### src/rtl/udp_payload_aligner_pkg.sv
// Shared constants, FSM state encoding and keep-mask helper for the UDP payload aligner.
package udp_payload_aligner_pkg;

  localparam logic [6:0]  PAYLOAD_BEAT  = 7'd5;
  localparam logic [15:0] UDP_HDR_BYTES = 16'd8;

  typedef enum logic [2:0] {
    IDLE   = 3'd0,
    HOLD   = 3'd1,
    STREAM = 3'd2,
    FLUSH  = 3'd3,
    DROP   = 3'd4
  } state_t;

  // Contiguous byte mask of min(cap, n) bytes starting at bit 0.
  function automatic logic [7:0] keep_mask(input logic [15:0] n, input logic [3:0] cap);
    logic [3:0] m;
    m = (n > {12'd0, cap}) ? cap : n[3:0];
    return 8'hFF >> (4'd8 - m);
  endfunction

endpackage

### src/rtl/udp_payload_aligner_if.sv
// Frame-beat input bus plus aligned payload output bus of the UDP payload aligner.
interface udp_payload_aligner_if;
  logic [63:0] dataIn;
  logic        dataValid;
  logic [6:0]  counter;
  logic        lastIn;
  logic [15:0] length;
  logic [63:0] payloadOut;
  logic [7:0]  payloadKeep;
  logic        payloadValid;
  logic        payloadLast;
  logic        lengthErr;

  modport slave (
    input  dataIn, dataValid, counter, lastIn, length,
    output payloadOut, payloadKeep, payloadValid, payloadLast, lengthErr
  );

  modport master (
    output dataIn, dataValid, counter, lastIn, length,
    input  payloadOut, payloadKeep, payloadValid, payloadLast, lengthErr
  );
endinterface

### src/rtl/udp_payload_aligner.sv
// Strips Ethernet/IPv4/UDP headers and re-aligns the UDP payload to 64-bit words,
// trimming to the decoder's UDP length and flagging short or truncated datagrams.
module udp_payload_aligner
  import udp_payload_aligner_pkg::*;
(
  input  logic                  clk,
  input  logic                  rst,
  udp_payload_aligner_if.slave  bus
);

  state_t      state, state_nx;
  logic [31:0] hi_hold, hi_nx;
  logic [15:0] left, left_nx;
  logic        from_idle, from_idle_nx;

  logic [63:0] out_data, o_data;
  logic [7:0]  out_keep, o_keep;
  logic        out_vld, o_vld;
  logic        out_last, o_last;
  logic        out_err, o_err;

  logic [15:0] n, bl, bl_dec, r;
  logic        short_len, restart, hold_skip;

  assign n         = bus.length - UDP_HDR_BYTES;
  assign short_len = bus.length < UDP_HDR_BYTES;
  // HOLD streams with the freshly decoded length, STREAM with the running count.
  assign bl        = (state == HOLD) ? n : left;
  assign bl_dec    = (bl > 16'd8) ? (bl - 16'd8) : 16'd0;
  assign hold_skip = (state == HOLD) && (short_len || (n == 16'd0));
  assign r         = from_idle ? (short_len ? 16'd0 : n) : left;
  // A beat 0 outside IDLE means the previous frame was cut short.
  assign restart   = bus.dataValid && (bus.counter == 7'd0) &&
                     (state != IDLE) && (state != FLUSH);

  always_ff @(posedge clk) begin
    if (rst) begin
      state     <= IDLE;
      hi_hold   <= '0;
      left      <= '0;
      from_idle <= 1'b0;
      out_data  <= '0;
      out_keep  <= '0;
      out_vld   <= 1'b0;
      out_last  <= 1'b0;
      out_err   <= 1'b0;
    end else begin
      state     <= state_nx;
      hi_hold   <= hi_nx;
      left      <= left_nx;
      from_idle <= from_idle_nx;
      out_data  <= o_data;
      out_keep  <= o_keep;
      out_vld   <= o_vld;
      out_last  <= o_last;
      out_err   <= o_err;
    end
  end

  always_comb begin
    state_nx     = state;
    hi_nx        = hi_hold;
    left_nx      = left;
    from_idle_nx = from_idle;
    if (restart) begin
      state_nx = IDLE;
    end else begin
      case (state)
        IDLE: begin
          if (bus.dataValid && (bus.counter == PAYLOAD_BEAT)) begin
            hi_nx        = bus.dataIn[63:32];
            from_idle_nx = 1'b1;
            state_nx     = bus.lastIn ? FLUSH : HOLD;
          end
        end
        HOLD, STREAM: begin
          if (bus.dataValid) begin
            if (hold_skip) begin
              state_nx = bus.lastIn ? IDLE : DROP;
            end else begin
              hi_nx   = bus.dataIn[63:32];
              left_nx = bl_dec;
              if (bl <= 16'd8) begin
                state_nx = bus.lastIn ? IDLE : DROP;
              end else if (bus.lastIn) begin
                state_nx     = FLUSH;
                from_idle_nx = 1'b0;
              end else begin
                state_nx = STREAM;
              end
            end
          end
        end
        FLUSH:   state_nx = IDLE;
        DROP:    if (bus.dataValid && bus.lastIn) state_nx = IDLE;
        default: state_nx = IDLE;
      endcase
    end
  end

  // Data and keep hold their last emitted value whenever no word goes out.
  always_comb begin
    o_data = out_data;
    o_keep = out_keep;
    o_vld  = 1'b0;
    o_last = 1'b0;
    o_err  = 1'b0;
    if (restart) begin
      o_err = (state == HOLD) || (state == STREAM);
    end else begin
      case (state)
        HOLD, STREAM: begin
          if (bus.dataValid) begin
            if (state == HOLD && short_len) begin
              o_err = 1'b1;
            end else if (!hold_skip) begin
              o_vld  = 1'b1;
              o_data = {bus.dataIn[31:0], hi_hold};
              o_keep = keep_mask(bl, 4'd8);
              o_last = (bl <= 16'd8);
            end
          end
        end
        FLUSH: begin
          if (r != 16'd0) begin
            o_vld  = 1'b1;
            o_data = {32'h0, hi_hold};
            o_keep = keep_mask(r, 4'd4);
            o_last = 1'b1;
          end
          o_err = (r > 16'd4) || (from_idle && short_len);
        end
        default: ;
      endcase
    end
  end

  assign bus.payloadOut   = out_data;
  assign bus.payloadKeep  = out_keep;
  assign bus.payloadValid = out_vld;
  assign bus.payloadLast  = out_last;
  assign bus.lengthErr    = out_err;

endmodule

### src/flat_wrapper.sv
// flat-port wrapper written by rule: the top's interface ports become plain ports
module udp_payload_aligner_flat import udp_payload_aligner_pkg::*;
  (clk, rst, bus_dataIn, bus_dataValid, bus_counter, bus_lastIn, bus_length, bus_payloadOut, bus_payloadKeep, bus_payloadValid, bus_payloadLast, bus_lengthErr);
  udp_payload_aligner_if bus_i ();
  input  logic clk;
  input  logic rst;
  input wire logic [$bits(bus_i.dataIn)-1:0] bus_dataIn;
  input wire logic [$bits(bus_i.dataValid)-1:0] bus_dataValid;
  input wire logic [$bits(bus_i.counter)-1:0] bus_counter;
  input wire logic [$bits(bus_i.lastIn)-1:0] bus_lastIn;
  input wire logic [$bits(bus_i.length)-1:0] bus_length;
  output wire logic [$bits(bus_i.payloadOut)-1:0] bus_payloadOut;
  output wire logic [$bits(bus_i.payloadKeep)-1:0] bus_payloadKeep;
  output wire logic [$bits(bus_i.payloadValid)-1:0] bus_payloadValid;
  output wire logic [$bits(bus_i.payloadLast)-1:0] bus_payloadLast;
  output wire logic [$bits(bus_i.lengthErr)-1:0] bus_lengthErr;
  assign bus_i.dataIn = bus_dataIn;
  assign bus_i.dataValid = bus_dataValid;
  assign bus_i.counter = bus_counter;
  assign bus_i.lastIn = bus_lastIn;
  assign bus_i.length = bus_length;
  assign bus_payloadOut = bus_i.payloadOut;
  assign bus_payloadKeep = bus_i.payloadKeep;
  assign bus_payloadValid = bus_i.payloadValid;
  assign bus_payloadLast = bus_i.payloadLast;
  assign bus_lengthErr = bus_i.lengthErr;
  udp_payload_aligner u_core (.clk(clk), .rst(rst), .bus(bus_i));
endmodule
### config.mk
export PLATFORM = ihp-sg13g2
export DESIGN_NAME = udp_payload_aligner_flat
export DESIGN_NICKNAME = d
export VERILOG_FILES = /design/src/rtl/udp_payload_aligner_pkg.sv /design/src/rtl/udp_payload_aligner_if.sv /design/src/rtl/udp_payload_aligner.sv /design/src/flat_wrapper.sv
export SDC_FILE = /design/constraint.sdc
export NUM_CORES = 1
export LEC_CHECK = 0
export ABC_AREA = 1
export BUFFER_PORTS_ARGS = -buffer_cell sg13g2_buf_1
export CELL_PAD_IN_SITES_DETAIL_PLACEMENT = 0
export CELL_PAD_IN_SITES_GLOBAL_PLACEMENT = 1
export CORE_ASPECT_RATIO = 0.6
export CORE_MARGIN = 25
export CORE_UTILIZATION = 30
export DETAILED_ROUTE_END_ITERATION = 7
export PLACE_DENSITY_LB_ADDON = 0.1
export SYNTH_ARGS = -nofsm -noshare
export SYNTH_HDL_FRONTEND = slang
export SYNTH_SLANG_ARGS = --single-unit
export TNS_END_PERCENT = 1
### constraint.sdc
create_clock -name clk -period 5.8 [get_ports clk]
set_input_delay 0.87 -clock clk [delete_from_list [all_inputs] [get_ports clk]]
set_output_delay 0.87 -clock clk [all_outputs]
set_load 0.01 [all_outputs]
### ihp-sg13g2_excerpts/config.mk
# From ihp-sg13g2/config.mk (excerpt)
# The design's config.mk overrides what is set with ?=.
export DONT_USE_CELLS += \
sg13g2_lgcp_1 \
sg13g2_sighold \
sg13g2_slgcp_1 \
sg13g2_dfrbp_2
export IO_PLACER_V ?= Metal2
export IO_PLACER_H ?= Metal3
export CORE_MARGIN ?= 17.5
export PLACE_DENSITY ?= 0.65
export MIN_ROUTING_LAYER    ?= Metal2
export MAX_ROUTING_LAYER    ?= Metal5
### ihp-sg13g2_excerpts/tech.lef
# From ihp-sg13g2/lef/sg13g2_tech.lef (excerpt)
LAYER Metal1
  TYPE ROUTING ;
  DIRECTION HORIZONTAL ;
  PITCH 0.42 ;
  WIDTH 0.16 ;
END Metal1
LAYER Metal2
  TYPE ROUTING ;
  DIRECTION VERTICAL ;
  PITCH 0.48 ;
  WIDTH 0.20 ;
END Metal2
LAYER Metal3
  TYPE ROUTING ;
  DIRECTION HORIZONTAL ;
  PITCH 0.42 ;
  WIDTH 0.20 ;
END Metal3
LAYER Metal4
  TYPE ROUTING ;
  DIRECTION VERTICAL ;
  PITCH 0.48 ;
  WIDTH 0.20 ;
END Metal4
LAYER Metal5
  TYPE ROUTING ;
  DIRECTION HORIZONTAL ;
  PITCH 0.42 ;
  WIDTH 0.20 ;
END Metal5
# From ihp-sg13g2/lef/sg13g2_stdcell.lef (excerpt)
SITE CoreSite
  CLASS CORE ;
  SIZE 0.48 BY 3.78 ;
END CoreSite
### ihp-sg13g2_excerpts/setRC.tcl
# From ihp-sg13g2/setRC.tcl (excerpt)
# Resistance in kohm and capacitance in pF, per um of wire. Final timing uses extracted values instead.
set_layer_rc -layer Metal2 -resistance 2.53519E-03 -capacitance 1.69121E-04
set_layer_rc -layer Metal3 -resistance 1.54329E-03 -capacitance 1.82832E-04
set_layer_rc -layer Metal4 -resistance 6.31424E-04 -capacitance 1.66454E-04
set_layer_rc -layer Metal5 -resistance 6.84051E-04 -capacitance 8.57431E-05
set_wire_rc -signal -resistance 2.07259E-03 -capacitance 1.73072E-04
set_wire_rc -clock -resistance 2.48603E-03 -capacitance 1.44812E-04
### ihp-sg13g2_excerpts/cells.lib
/* Parts of the Liberty data used for synthesis and timing (excerpt, values as in the source). It
   holds, for a selection of cell families, the type with the most instances after synthesis of the
   first run. Some cells of the worst setup path after layout of the first run are included. Delay
   tables are given for some arcs of that path, cut to the rows and columns near its slews and
   loads. Further tables are examples, with their first few index points only. Everything else is
   left out. */
/* ihp-sg13g2/lib/sg13g2_stdcell_typ_1p20V_25C.lib */
library (sg13g2_stdcell_typ_1p20V_25C) {
  delay_model : table_lookup;
  capacitive_load_unit (1,pf);
  leakage_power_unit : "1pW";
  time_unit : "1ns";
  voltage_unit : "1V";
  nom_temperature : 25;
  nom_voltage : 1.2;
  operating_conditions (sg13g2_stdcell_typ_1p20V_25C) {
    process : 1;
    temperature : 25;
    voltage : 1.2;
  }
  lu_table_template (TIMING_DELAY_7x7ds1) {
    variable_1 : input_net_transition;
    variable_2 : total_output_net_capacitance;
  }
  power_lut_template (passive_POWER_7x1ds1) {
    variable_1 : input_transition_time;
  }
  cell (sg13g2_a21oi_1) {
    area : 9.072;
    cell_leakage_power : 114.477;
    pin (Y) {
      direction : "output";
      function : "!((A1*A2)+B1)";
      timing () {
        related_pin : "A1";
        timing_sense : negative_unate;
        timing_type : combinational;
        cell_rise (TIMING_DELAY_7x7ds1) {
          index_1 ("0.0186, 0.0966, 0.174");
          index_2 ("0.001, 0.0234");
          values ( \
            "0.0469102, 0.178703", \
            "0.0726478, 0.211162", \
            "0.0867366, 0.238452" \
          );
        }
      }
    }
    pin (A1) {
      direction : "input";
      capacitance : 0.00301392;
    }
    pin (A2) {
      direction : "input";
      capacitance : 0.00304949;
    }
    pin (B1) {
      direction : "input";
      capacitance : 0.00287829;
    }
  }
  cell (sg13g2_buf_1) {
    area : 7.2576;
    pin (X) {
      direction : "output";
      function : "A";
      timing () {
        related_pin : "A";
        timing_sense : positive_unate;
        timing_type : combinational;
        cell_fall (TIMING_DELAY_7x7ds1) {
          index_1 ("0.0186, 0.0966");
          index_2 ("0.001, 0.0234");
          values ( \
            "0.0526983, 0.107891", \
            "0.0854813, 0.142136" \
          );
        }
      }
    }
    pin (A) {
      direction : "input";
      capacitance : 0.00226339;
    }
  }
  cell (sg13g2_dfrbpq_1) {
    area : 48.9888;
    cell_leakage_power : 510.516;
    pin (Q) {
      direction : "output";
      function : "IQ";
    }
    pin (CLK) {
      direction : "input";
      capacitance : 0.00276968;
      internal_power () {
        rise_power (passive_POWER_7x1ds1) {
          index_1 ("0.0186, 0.0966");
          values ( \
            "0.0110468, 0.0106605" \
          );
        }
      }
    }
    pin (D) {
      direction : "input";
      capacitance : 0.00141962;
    }
    pin (RESET_B) {
      direction : "input";
      capacitance : 0.00508666;
    }
    ff (IQ,IQN) {
      clear : "RESET_B'";
      clocked_on : "CLK";
      next_state : "D";
    }
  }
  cell (sg13g2_inv_1) {
    area : 5.4432;
    cell_leakage_power : 63.0032;
    pin (Y) {
      direction : "output";
      function : "!(A)";
      timing () {
        related_pin : "A";
        timing_sense : negative_unate;
        timing_type : combinational;
        cell_fall (TIMING_DELAY_7x7ds1) {
          index_1 ("0.0186, 0.0966, 0.174");
          index_2 ("0.001, 0.0234");
          values ( \
            "0.0198838, 0.0721482", \
            "0.0396842, 0.11785", \
            "0.0504068, 0.151895" \
          );
        }
      }
    }
    pin (A) {
      direction : "input";
      capacitance : 0.00286745;
    }
  }
  cell (sg13g2_nand3_1) {
    area : 9.072;
    pin (Y) {
      direction : "output";
      function : "!(A*B*C)";
      timing () {
        related_pin : "A";
        timing_sense : negative_unate;
        timing_type : combinational;
        cell_fall (TIMING_DELAY_7x7ds1) {
          index_1 ("0.0966, 0.174, 0.3294, 0.6408");
          index_2 ("0.001, 0.0234");
          values ( \
            "0.0694206, 0.217081", \
            "0.0856332, 0.252329", \
            "0.108146, 0.311207", \
            "0.140848, 0.401689" \
          );
        }
      }
    }
    pin (A) {
      direction : "input";
      capacitance : 0.00287977;
    }
    pin (B) {
      direction : "input";
      capacitance : 0.00300949;
    }
    pin (C) {
      direction : "input";
      capacitance : 0.00297917;
    }
  }
  cell (sg13g2_nor2_1) {
    area : 7.2576;
    pin (Y) {
      direction : "output";
      function : "!(A+B)";
      timing () {
        related_pin : "A";
        timing_sense : negative_unate;
        timing_type : combinational;
        cell_fall (TIMING_DELAY_7x7ds1) {
          index_1 ("0.0186, 0.0966, 0.174");
          index_2 ("0.001, 0.0234");
          values ( \
            "0.025147, 0.0766595", \
            "0.0514367, 0.123247", \
            "0.0665129, 0.158645" \
          );
        }
      }
    }
    pin (A) {
      direction : "input";
      capacitance : 0.00304068;
    }
    pin (B) {
      direction : "input";
      capacitance : 0.00291906;
    }
  }
  cell (sg13g2_o21ai_1) {
    area : 9.072;
    cell_leakage_power : 126.64;
    pin (Y) {
      direction : "output";
      function : "!((A1+A2)*B1)";
      timing () {
        related_pin : "A2";
        timing_sense : negative_unate;
        timing_type : combinational;
        cell_fall (TIMING_DELAY_7x7ds1) {
          index_1 ("0.0186, 0.0966, 0.174");
          index_2 ("0.001, 0.0234");
          values ( \
            "0.0393224, 0.133673", \
            "0.0625656, 0.168741", \
            "0.0752713, 0.197652" \
          );
        }
      }
    }
    pin (A1) {
      direction : "input";
      capacitance : 0.00337155;
    }
    pin (A2) {
      direction : "input";
      capacitance : 0.0033406;
    }
    pin (B1) {
      direction : "input";
      capacitance : 0.00320963;
    }
  }
}
Use of the excerpt's cells after synthesis of the first run
- cells by type (library cell ; number ; area of all instances (µm²)):
    dfrbpq_1 ; 127 ; 6221.6
    a21oi_1 ; 103 ; 934.4
    o21ai_1 ; 93 ; 843.7
    inv_1 ; 77 ; 419.1
    nor2_1 ; 75 ; 544.3
    buf_1 ; 29 ; 210.5
    nand3_1 ; 24 ; 217.7
    types not in the excerpt (26) ; 207 ; 2065.3
    all cells ; 735 ; 11456.7

Cell delays on the worst setup path of the routed design of the first run
Extracted parasitics: loads include the wires, and delays are computed at the effective capacitance, not at the whole load.
- path type: input -> register
- arrival at the input port: 0.8700 ns
- arc by arc (library cell ; arc ; transitions ; input wire delay (ns) ; input transition (ns) ; output load (pF) ; cell delay (ns)):
    buf_1 ; A->X ; fall->fall ; 0.0000 ; 0.0001 ; 0.0207 ; 0.0932
    nor2_2 ; A->Y ; fall->rise ; 0.0001 ; 0.0718 ; 0.0167 ; 0.1054
    inv_1 ; A->Y ; rise->fall ; 0.0001 ; 0.0882 ; 0.0103 ; 0.0686
    nor3_2 ; B->Y ; fall->rise ; 0.0001 ; 0.0497 ; 0.0284 ; 0.1974
    nand3_1 ; A->Y ; rise->fall ; 0.0010 ; 0.2072 ; 0.0171 ; 0.2157
    nor2_1 ; B->Y ; fall->rise ; 0.0002 ; 0.1864 ; 0.0071 ; 0.1183
    nand2_1 ; A->Y ; rise->fall ; 0.0000 ; 0.1034 ; 0.0083 ; 0.0914
    nand2_1 ; A->Y ; fall->rise ; 0.0000 ; 0.0700 ; 0.0077 ; 0.0601
    inv_1 ; A->Y ; rise->fall ; 0.0000 ; 0.0490 ; 0.0079 ; 0.0467
    a21oi_1 ; A1->Y ; fall->rise ; 0.0000 ; 0.0349 ; 0.0048 ; 0.0750
    nor2_1 ; A->Y ; rise->fall ; 0.0000 ; 0.0738 ; 0.0041 ; 0.0528
    nand2_1 ; A->Y ; fall->rise ; 0.0000 ; 0.0336 ; 0.0057 ; 0.0410
    [2 not listed] ; -- ; -- ; -- ; -- ; -- ; --
    nor2_1 ; B->Y ; rise->fall ; 0.0001 ; 0.0536 ; 0.0079 ; 0.0508
    inv_1 ; A->Y ; fall->rise ; 0.0001 ; 0.0397 ; 0.0040 ; 0.0353
    nor2b_1 ; A->Y ; rise->fall ; 0.0000 ; 0.0279 ; 0.0071 ; 0.0393
    nand2_1 ; A->Y ; fall->rise ; 0.0001 ; 0.0351 ; 0.0037 ; 0.0355
    nand2_1 ; B->Y ; rise->fall ; 0.0000 ; 0.0490 ; 0.0383 ; 0.2030
    inv_2 ; A->Y ; fall->rise ; 0.0009 ; 0.2227 ; 0.0392 ; 0.1534
    buf_1 ; A->X ; rise->rise ; 0.0009 ; 0.1354 ; 0.0342 ; 0.1900
    buf_1 ; A->X ; rise->rise ; 0.0007 ; 0.1453 ; 0.0250 ; 0.1672
    buf_1 ; A->X ; rise->rise ; 0.0003 ; 0.1086 ; 0.0283 ; 0.1661
    buf_1 ; A->X ; rise->rise ; 0.0005 ; 0.1217 ; 0.0358 ; 0.1904
    o21ai_1 ; A2->Y ; rise->fall ; 0.0003 ; 0.1514 ; 0.0036 ; 0.0854
    a21oi_1 ; B1->Y ; fall->rise ; 0.0000 ; 0.0563 ; 0.0028 ; 0.0684
- data arrival time: 3.5292 ns
- required time: 6.0429 ns
- slack: 2.5137 ns

==> results of run 1 <==
[critical path, delay by kind of cell]
kind | cells | cell delay [ns]
buffers and inverters | 9 | 1.12
AOI/OAI and AO/OA | 3 | 0.24
and+or+nand+nor | 14 | 1.32
[registers in the layout (all words and copies together) (netlist names)]
name / flops
u_core.left: 16
u_core.state: 3
u_core.bus.payloadLast: 1
u_core.bus.payloadValid: 1
u_core.bus.payloadOut: 64
u_core.bus.lengthErr: 1
u_core.hi_hold: 32
u_core.from_idle: 1
u_core.bus.payloadKeep: 8
[metrics by stage]
stage	hold slack, ns	cell area [um^2]	setup slack, ns
6_report	0.281	15100	2.51
2_1_floorplan	0.269	12400	3.19
3_3_place_gp	0.279	13600	2.22
5_1_grt	0.293	15100	2.16
3_5_place_dp	0.278	13600	2.12
4_1_cts	0.286	15100	2.52
[power by group through the flow]
stage	clock network, W	logic [W]	registers [W]
3_3_place_gp	0	0.00110	0.00172
5_1_grt	0.00121	0.00123	0.00173
4_1_cts	0.00117	0.00109	0.00171
2_1_floorplan	0	0.000731	0.00172
6_report	0.00115	0.00107	0.00171
3_5_place_dp	0	0.00108	0.00172
[routing by layer]
layer / part of all wire / vias up / wire length, um / track usage
Metal5: 0 / - / 0 / 0
Metal4: 0.0021 / 0 / 60 / 0
Metal3: 0.54 / 9 / 15500 / 0.126
Metal2: 0.45 / 2498 / 12800 / 0.125
Metal1: - / 3153 / - / -
[cells by family (layout without fill, tap and decap cells)]
family          Yosys count  after routing
compound gates          236            236
simple gates            235            235
flops                   127            127
buf+inv                 127            356
xor+xnor                  9              9
other cells               1            127
[cells in the final DEF, fill, tap and decap left out, types with 2 or more instances in the layout]
cell type	n
buf_1	225
dfrbpq_1	127
tiehi	127
a21oi_1	103
o21ai_1	93
inv_1	78
nor2_1	75
nand2_1	64
a22oi_1	34
buf_8	33
nand3_1	24
buf_16	16
nand2b_1	14
nand2_2	9
xnor2_1	8
nor2b_1	8
nor2_2	7
nand4_1	7
nor3_1	7
nand3b_1	4
inv_2	4
and2_1	4
nor3_2	3
nor4_1	3
a221oi_1	3
and3_1	2
nor2b_2	2
a21o_1	2
[how the worst min path moves through the flow]
stage	endpoint	slack [ns]	depth (start not counted)
finish	u_core.bus.payloadOut[28]	0.28	2
global route	u_core.bus.payloadOut[12]	0.29	2
CTS	u_core.bus.payloadOut[28]	0.29	2
detailed placement	u_core.bus.payloadOut[28]	0.28	2
global placement	u_core.bus.payloadOut[28]	0.28	2
floorplan	u_core.bus.payloadOut[0]	0.27	2
[synth_stat cells]
cell,count,share of area
a21o_1,2,0.0022
a21oi_1,103,0.082
a21oi_2,1,0.0013
a221oi_1,3,0.0038
a22oi_1,34,0.032
and2_1,4,0.0032
and3_1,2,0.0022
buf_1,29,0.018
buf_2,9,0.0071
buf_4,5,0.0063
buf_8,3,0.0062
dfrbpq_1,127,0.54
inv_1,77,0.037
inv_2,4,0.0025
nand2_1,64,0.041
nand2_2,9,0.0086
nand2b_1,14,0.011
nand2b_2,1,0.0013
nand3_1,24,0.019
nand3b_1,4,0.0044
nand4_1,7,0.0067
nor2_1,75,0.048
nor2_2,7,0.0067
nor2b_1,8,0.0063
nor2b_2,2,0.0022
nor3_1,7,0.0055
nor3_2,3,0.0043
nor4_1,3,0.0029
o21ai_1,93,0.074
or2_1,1,0.00079
tiehi,1,0.00063
xnor2_1,8,0.010
xor2_1,1,0.0013
[final cells by class]
cell class	count	area (um^2)	share of cell area
Sequential cell	127	6220	0.413
Multi-Input combinational cell	480	4350	0.288
Timing Repair Buffer	225	1630	0.108
Clock buffer	49	1500	0.0997
Tie cell	127	922	0.0611
Inverter	81	448	0.0297
Clock inverter	1	5.44	0.000361
==> metrics.md, run 1 <==
| Metric | Value |
|---|---|
| # diodes | 0 |
| Post-Syn Area | 0.0115 mm^2 |
| Setup TNS | 0 ns |
| Flop-to-flop setup slack | 2.85 ns |
| FMAX | between 300 and 400 MHz |
| Avg Vias per Cell | ~5.2 |
| Initial DRC count | 193 |
| Taps Inserted | 0 |
| Pins Over Slew Limit | 0 |
| Worst path max stage delay | 0.22 ns |
| Yosys warns | 1 |
| Post-CTS Setup Inserts | 0 |
| Lkg Pwr | 1440 nW |
| Setup crit end | u_core.bus.payloadOut[20] |
| Cts hold-fix bufs | 0 |
| Total track usage | 0.0630 |
| Compound-Gate Fraction of Synth Area | 0.195 |
| Core ar. | approximately 0.037 mm^2 |
| Failing checks | fanout limit |
| CTS Sinks | 127 |
| Switching Fraction | 0.286 |
| Row count | 39 |
| Root Buffer | buf_8 |
| Pwr dens | 260 mW/mm^2 |
| Reg clk slew, reported paths | ~0.02 ns |
| Status | finished, violations left |
| Post-synthesis mux area share | 0 |
| R2r startpoint | u_core.state[0] |
| Post-synthesis xor/xnor area fraction | 0.0114 |
| Syn_area_per_cell | 15.6 um^2 |
| Final net count | 1,182 |
| Crit path capture type | register |
| Design Power | between 0.003 and 0.004 W |
| CP Class | primary input to register |
| Die area | roughly 0.061 mm^2 |
| Seq pwr share | 0.435 |
| IO Pins | 166 |
| Placed cells | 1,040 |
| Max-fanout violation count | 1 |
| Worst-Margin Slew | 0.477 ns |
| Fill cell count | around 2,400 |
| Die height | approximately 200 um |
| CTS tree | done |
| Routed Antenna Nets | 0 |
| Simple-Gate Fraction of Synth Area | 0.173 |
| Routed Wire Length | 28,400 um |
| RSZ-0062 raised after global routing | no |
| Post-Route Skew | between 0.006 and 0.007 ns |
| Initial antenna violation count | 0 |
| Startpoint Class | primary input |
| First-pass GRT wire length | about 43,000 um |
| Starting Density | 0.309 |
| Pin count of the biggest net entering global routing | 17 |
| Sequential area share after synthesis | 0.543 |
| Power Internal | 0.00280 W |
| Post-route DRC | 0 |
| Total CTS buffers | 49 |
| Share of layout cells above drive strength 1 | 0.0697 |
| Main combinational cell family by area after synthesis | compound AO/OA/AOI/OAI gates |
| Synth unique cells | 33 |
| Slew Limit Headroom | 0.810 |
| CP startpoint | bus_length[3] |
| Worst R2R Path Depth | 20 |
| Combinational Power Share | 0.273 |
| Setup violators final | 0 |
| Period utilization | 0.567 |
| Overflow after GRT | 0 |
| Syn Inst Count | 735 |
| Final Wtd Congestion | 0.571 |
| Area grow syn2layout | 31.6% |
| HPWL after DPL | around 23,000 um |
| Maxcap violations | 0 |
| Hold Crit Start | u_core.bus.payloadOut[28] |
| CTS-repair resized insts | 0 |
| Critical path's slowest cell | nand3_1 |
| Critical path fanouts, max | 8 |
| Worst skew pair latency | 0.37 ns |
| Sw power | 0.00112 W |
| Worst hold path type | register to register |
| Final hold vios | 0 |
| Critical Path RT | 6.04 ns |
| Post-layout util | 0.407 |
| PortBufs | 165 |
| Via count | 5,660 |
| Cell mode on critical path | nand2_1 |
| Synth Register Bits | 127 |
| Worst vdd ir | 5560 uV |
| Vias in the first global route | around 6,300 |
| WL per Instance | 26.0 um |
| Die extent in x | 302 um |
| Worst EP arrival | 3.53 ns |
| R2r endpoint | u_core.bus.payloadKeep[5] |
| Clk pwr share | 0.292 |
| DRT Pass-1 Iters | 4 |
| Period minus WS final | 3.29 ns |
| Fin cells | 1,090 |
| Clock Tree Buf Depth | 3 |
| H-tree Lvls | 5 |
(Power assumes the default switching activity.)
==> run 2, diff against run 1 <==
==> constraint.sdc (replaced) <==
create_clock -name clk -period 2.7 [get_ports clk]
set_input_delay 0.405 -clock clk [delete_from_list [all_inputs] [get_ports clk]]
set_output_delay 0.405 -clock clk [all_outputs]
set_load 0.01 [all_outputs]
==> run 2 against run 1 <==
Effect of this change:
- the run still ends with fanout limit unresolved
- combinational power up 130%
- sequential share of layout area down 0.85 points
- flip-flop and latch count unchanged
- sequential power up 110%
- total power up 120%
- non-clock buffer count up 31
- core utilization up 0.85 points
- count of clock-buffer cells in the layout unchanged
- worst setup slack worse by 2.2 ns
- cell count up 2.8%
- critical endpoint is now u_core.bus.payloadOut[3]
==> metrics.md, run 2 (synthesized netlist as in run 1, its figures left out) <==
| Metric | Value |
|---|---|
| Status | finished, violations left |
| Failing checks | fanout limit |
| Fill cell count | 2,394 (+0.17%) |
| Clock Tree Buf Depth | 3 (unchanged) |
| Worst vdd ir | 10,600 uV (+91%) |
| Startpoint Class | primary input |
| Core ar. | 0.0371 mm^2 (unchanged) |
| Maxcap violations | 0 (unchanged) |
| R2r startpoint | u_core.state[0] |
| Most frequent cells in the layout | buf_1 (239), dfrbpq_1 (127), tiehi (127) |
| HPWL after DPL | 23,800 um (+1.9%) |
| Max-fanout violation count | 1 (unchanged) |
| Worst R2R Path Depth | 20 (unchanged) |
| Critical Path RT | 2.94 ns (-3.10 ns) |
| Worst skew pair latency | 0.37 ns (about the same) |
| Total CTS buffers | 49 (unchanged) |
| Number of flip-flops under the largest register name | 64 (unchanged) |
| Metal3 wire length | 16,000 um (+3.8%) |
| Die area | 0.0609 mm^2 (unchanged) |
| Total track usage | 0.0643 (+0.00131) |
| Area grow syn2layout | 34.4% |
| Setup crit end | u_core.bus.payloadOut[3] |
| Root Buffer | buf_8 |
| Period utilization | 0.874 |
| Fin cells | 1,121 (+2.8%) |
| Post-Route Skew | 0.00741 ns (+0.00139 ns) |
| Final hold vios | 0 (unchanged) |
| Placed cells | 1,068 (+2.7%) |
| Initial DRC count | 211 (+9.3%) |
| Footprint of the multi-input gates | 0.00435 mm^2 (unchanged) |
| Pin count of the biggest net entering global routing | 17 (unchanged) |
| R2r endpoint | u_core.bus.payloadKeep[5] |
| # diodes | 0 (unchanged) |
| Seq. cell area | 0.00622 mm^2 (unchanged) |
| Flop-to-flop setup slack | 0.36 ns (-2.49 ns) |
| Via count | 5,681 (+0.37%) |
| CTS tree | done |
| DRT Pass-1 Iters | 5 (+1) |
| Post-route DRC | 0 (unchanged) |
| Slack of the critical path | 0.341 ns (-2.17 ns) |
| Pins Over Slew Limit | 0 (unchanged) |
| FMAX | 424 MHz |
| WL per Instance | 25.8 um (-0.92%) |
| CP startpoint | bus_length[4] |
| CTS Sinks | 127 (unchanged) |
| Initial antenna violation count | 0 (unchanged) |
| IO Pins | 166 (unchanged) |
| Setup violators final | 0 (unchanged) |
| Period minus WS final | 2.36 ns |
| Crit path capture type | register |
| Lkg Pwr | 1420 nW (-1.4%) |
| Metal2 wire length | 12,800 um (about the same) |
| Routed Antenna Nets | 0 (unchanged) |
| Critical path fanouts, max | 8 (unchanged) |
| Most common cell after layout, fill and taps aside | buf_1 |
| Hold depth | 3 (+1) |
| Final Wtd Congestion | 0.571 (about the same) |
| Die extent in x | 302 um (unchanged) |
| Vias in the first global route | 6,468 (+2.2%) |
| PortBufs | 165 (unchanged) |
| Worst EP arrival | 2.60 ns (-0.93 ns) |
| Reg clk slew, reported paths | 0.02 ns (about the same) |
| Pwr dens | 560 mW/mm^2 (+120%) |
| Taps Inserted | 0 (unchanged) |
| Final net count | 1,213 (+2.6%) |
| Starting Density | 0.309 (unchanged) |
| Place WS | -0.0605 ns (-2.18 ns) |
| Worst hold path type | primary input to register |
| Row count | 39 (unchanged) |
| Cts hold-fix bufs | 0 (unchanged) |
| RSZ-0062 raised after global routing | no |
| Share of layout cells above drive strength 1 | 0.0830 (+0.0132) |
| Die height | 201 um (unchanged) |
| Routed Wire Length | 28,900 um (+1.9%) |
| Worst-Margin Slew | 0.487 ns (+0.0103 ns) |
| Slew Limit Headroom | 0.806 (-0.00410) |
| Avg Vias per Cell | 5.07 (-2.4%) |
| Metal4 wire length | 10 um (-83%) |
| First-pass GRT wire length | 43,700 um (+1.7%) |
| Max layer used | Metal4 |
| Overflow after GRT | 0 (unchanged) |
| H-tree Lvls | 5 (unchanged) |
| CP Class | primary input to register |
run 2: worst min-delay path by stage:
stage	startpoint	to	slack [ns]
global placement	u_core.hi_hold[6]	u_core.bus.payloadOut[6]	0.28
CTS	bus_dataIn[59]	u_core.hi_hold[27]	0.18
detailed placement	u_core.hi_hold[6]	u_core.bus.payloadOut[6]	0.28
floorplan	u_core.hi_hold[0]	u_core.bus.payloadOut[0]	0.27
global route	bus_dataIn[59]	u_core.hi_hold[27]	0.17
finish	bus_dataIn[59]	u_core.hi_hold[27]	0.20
run 2: through the flow:
stage / util / hold slack (ns) / setup TNS [ns] / total power (W) / instance area, um^2
2_1_floorplan: - / 0.269 / 0 / 0.00526 / 12400
4_1_cts: 0.414 / 0.180 / 0 / 0.00870 / 15400
3_5_place_dp: 0.373 / 0.278 / -0.384 / 0.00621 / 13800
5_1_grt: 0.415 / 0.167 / 0 / 0.00918 / 15400
3_3_place_gp: 0.373 / 0.278 / 0 / 0.00623 / 13800
6_report: 0.415 / 0.203 / 0 / 0.00862 / 15400
run 2: area by class of cell:
class	instances	area share
Clock buffer	49	0.0977
Tie cell	127	0.0599
Clock inverter	1	0.000354
Timing Repair Buffer	256	0.127
Multi-Input combinational cell	480	0.282
Sequential cell	127	0.404
Inverter	81	0.0291
run 2: what timing repair did:
action                                  4_1_cts  5_1_grt
setup buffers                                 0        3
gates resized for setup                       0        0
endpoints found under the setup margin        0       17
run 2: power by group:
group,internal [W],switching [W]
logic,0.000966,0.00154
clock network,0.00175,0.000696
registers,0.00345,0.000216
total,0.00617,0.00245
run 2: metal layers:
layer,vias up,global-route usage
Metal1,3208,-
Metal2,2469,0.124
Metal3,4,0.132
Metal4,0,0
Metal5,-,0
run 2: critical path: stages:
cell	delay, ns
buf_1	0.08
nor2_2	0.09
inv_1	0.07
nor3_2	0.17
nand4_1	0.26
nor3_2	0.14
nand2_2	0.10
nor2_2	0.11
nor2_1	0.06
a22oi_1	0.08
nand2_1	0.10
nor2_1	0.08
inv_1	0.04
nor2b_1	0.10
nand2_1	0.07
nand2_1	0.09
inv_2	0.12
buf_2	0.11
buf_1	0.14
buf_1	0.10
a21oi_1	0.08
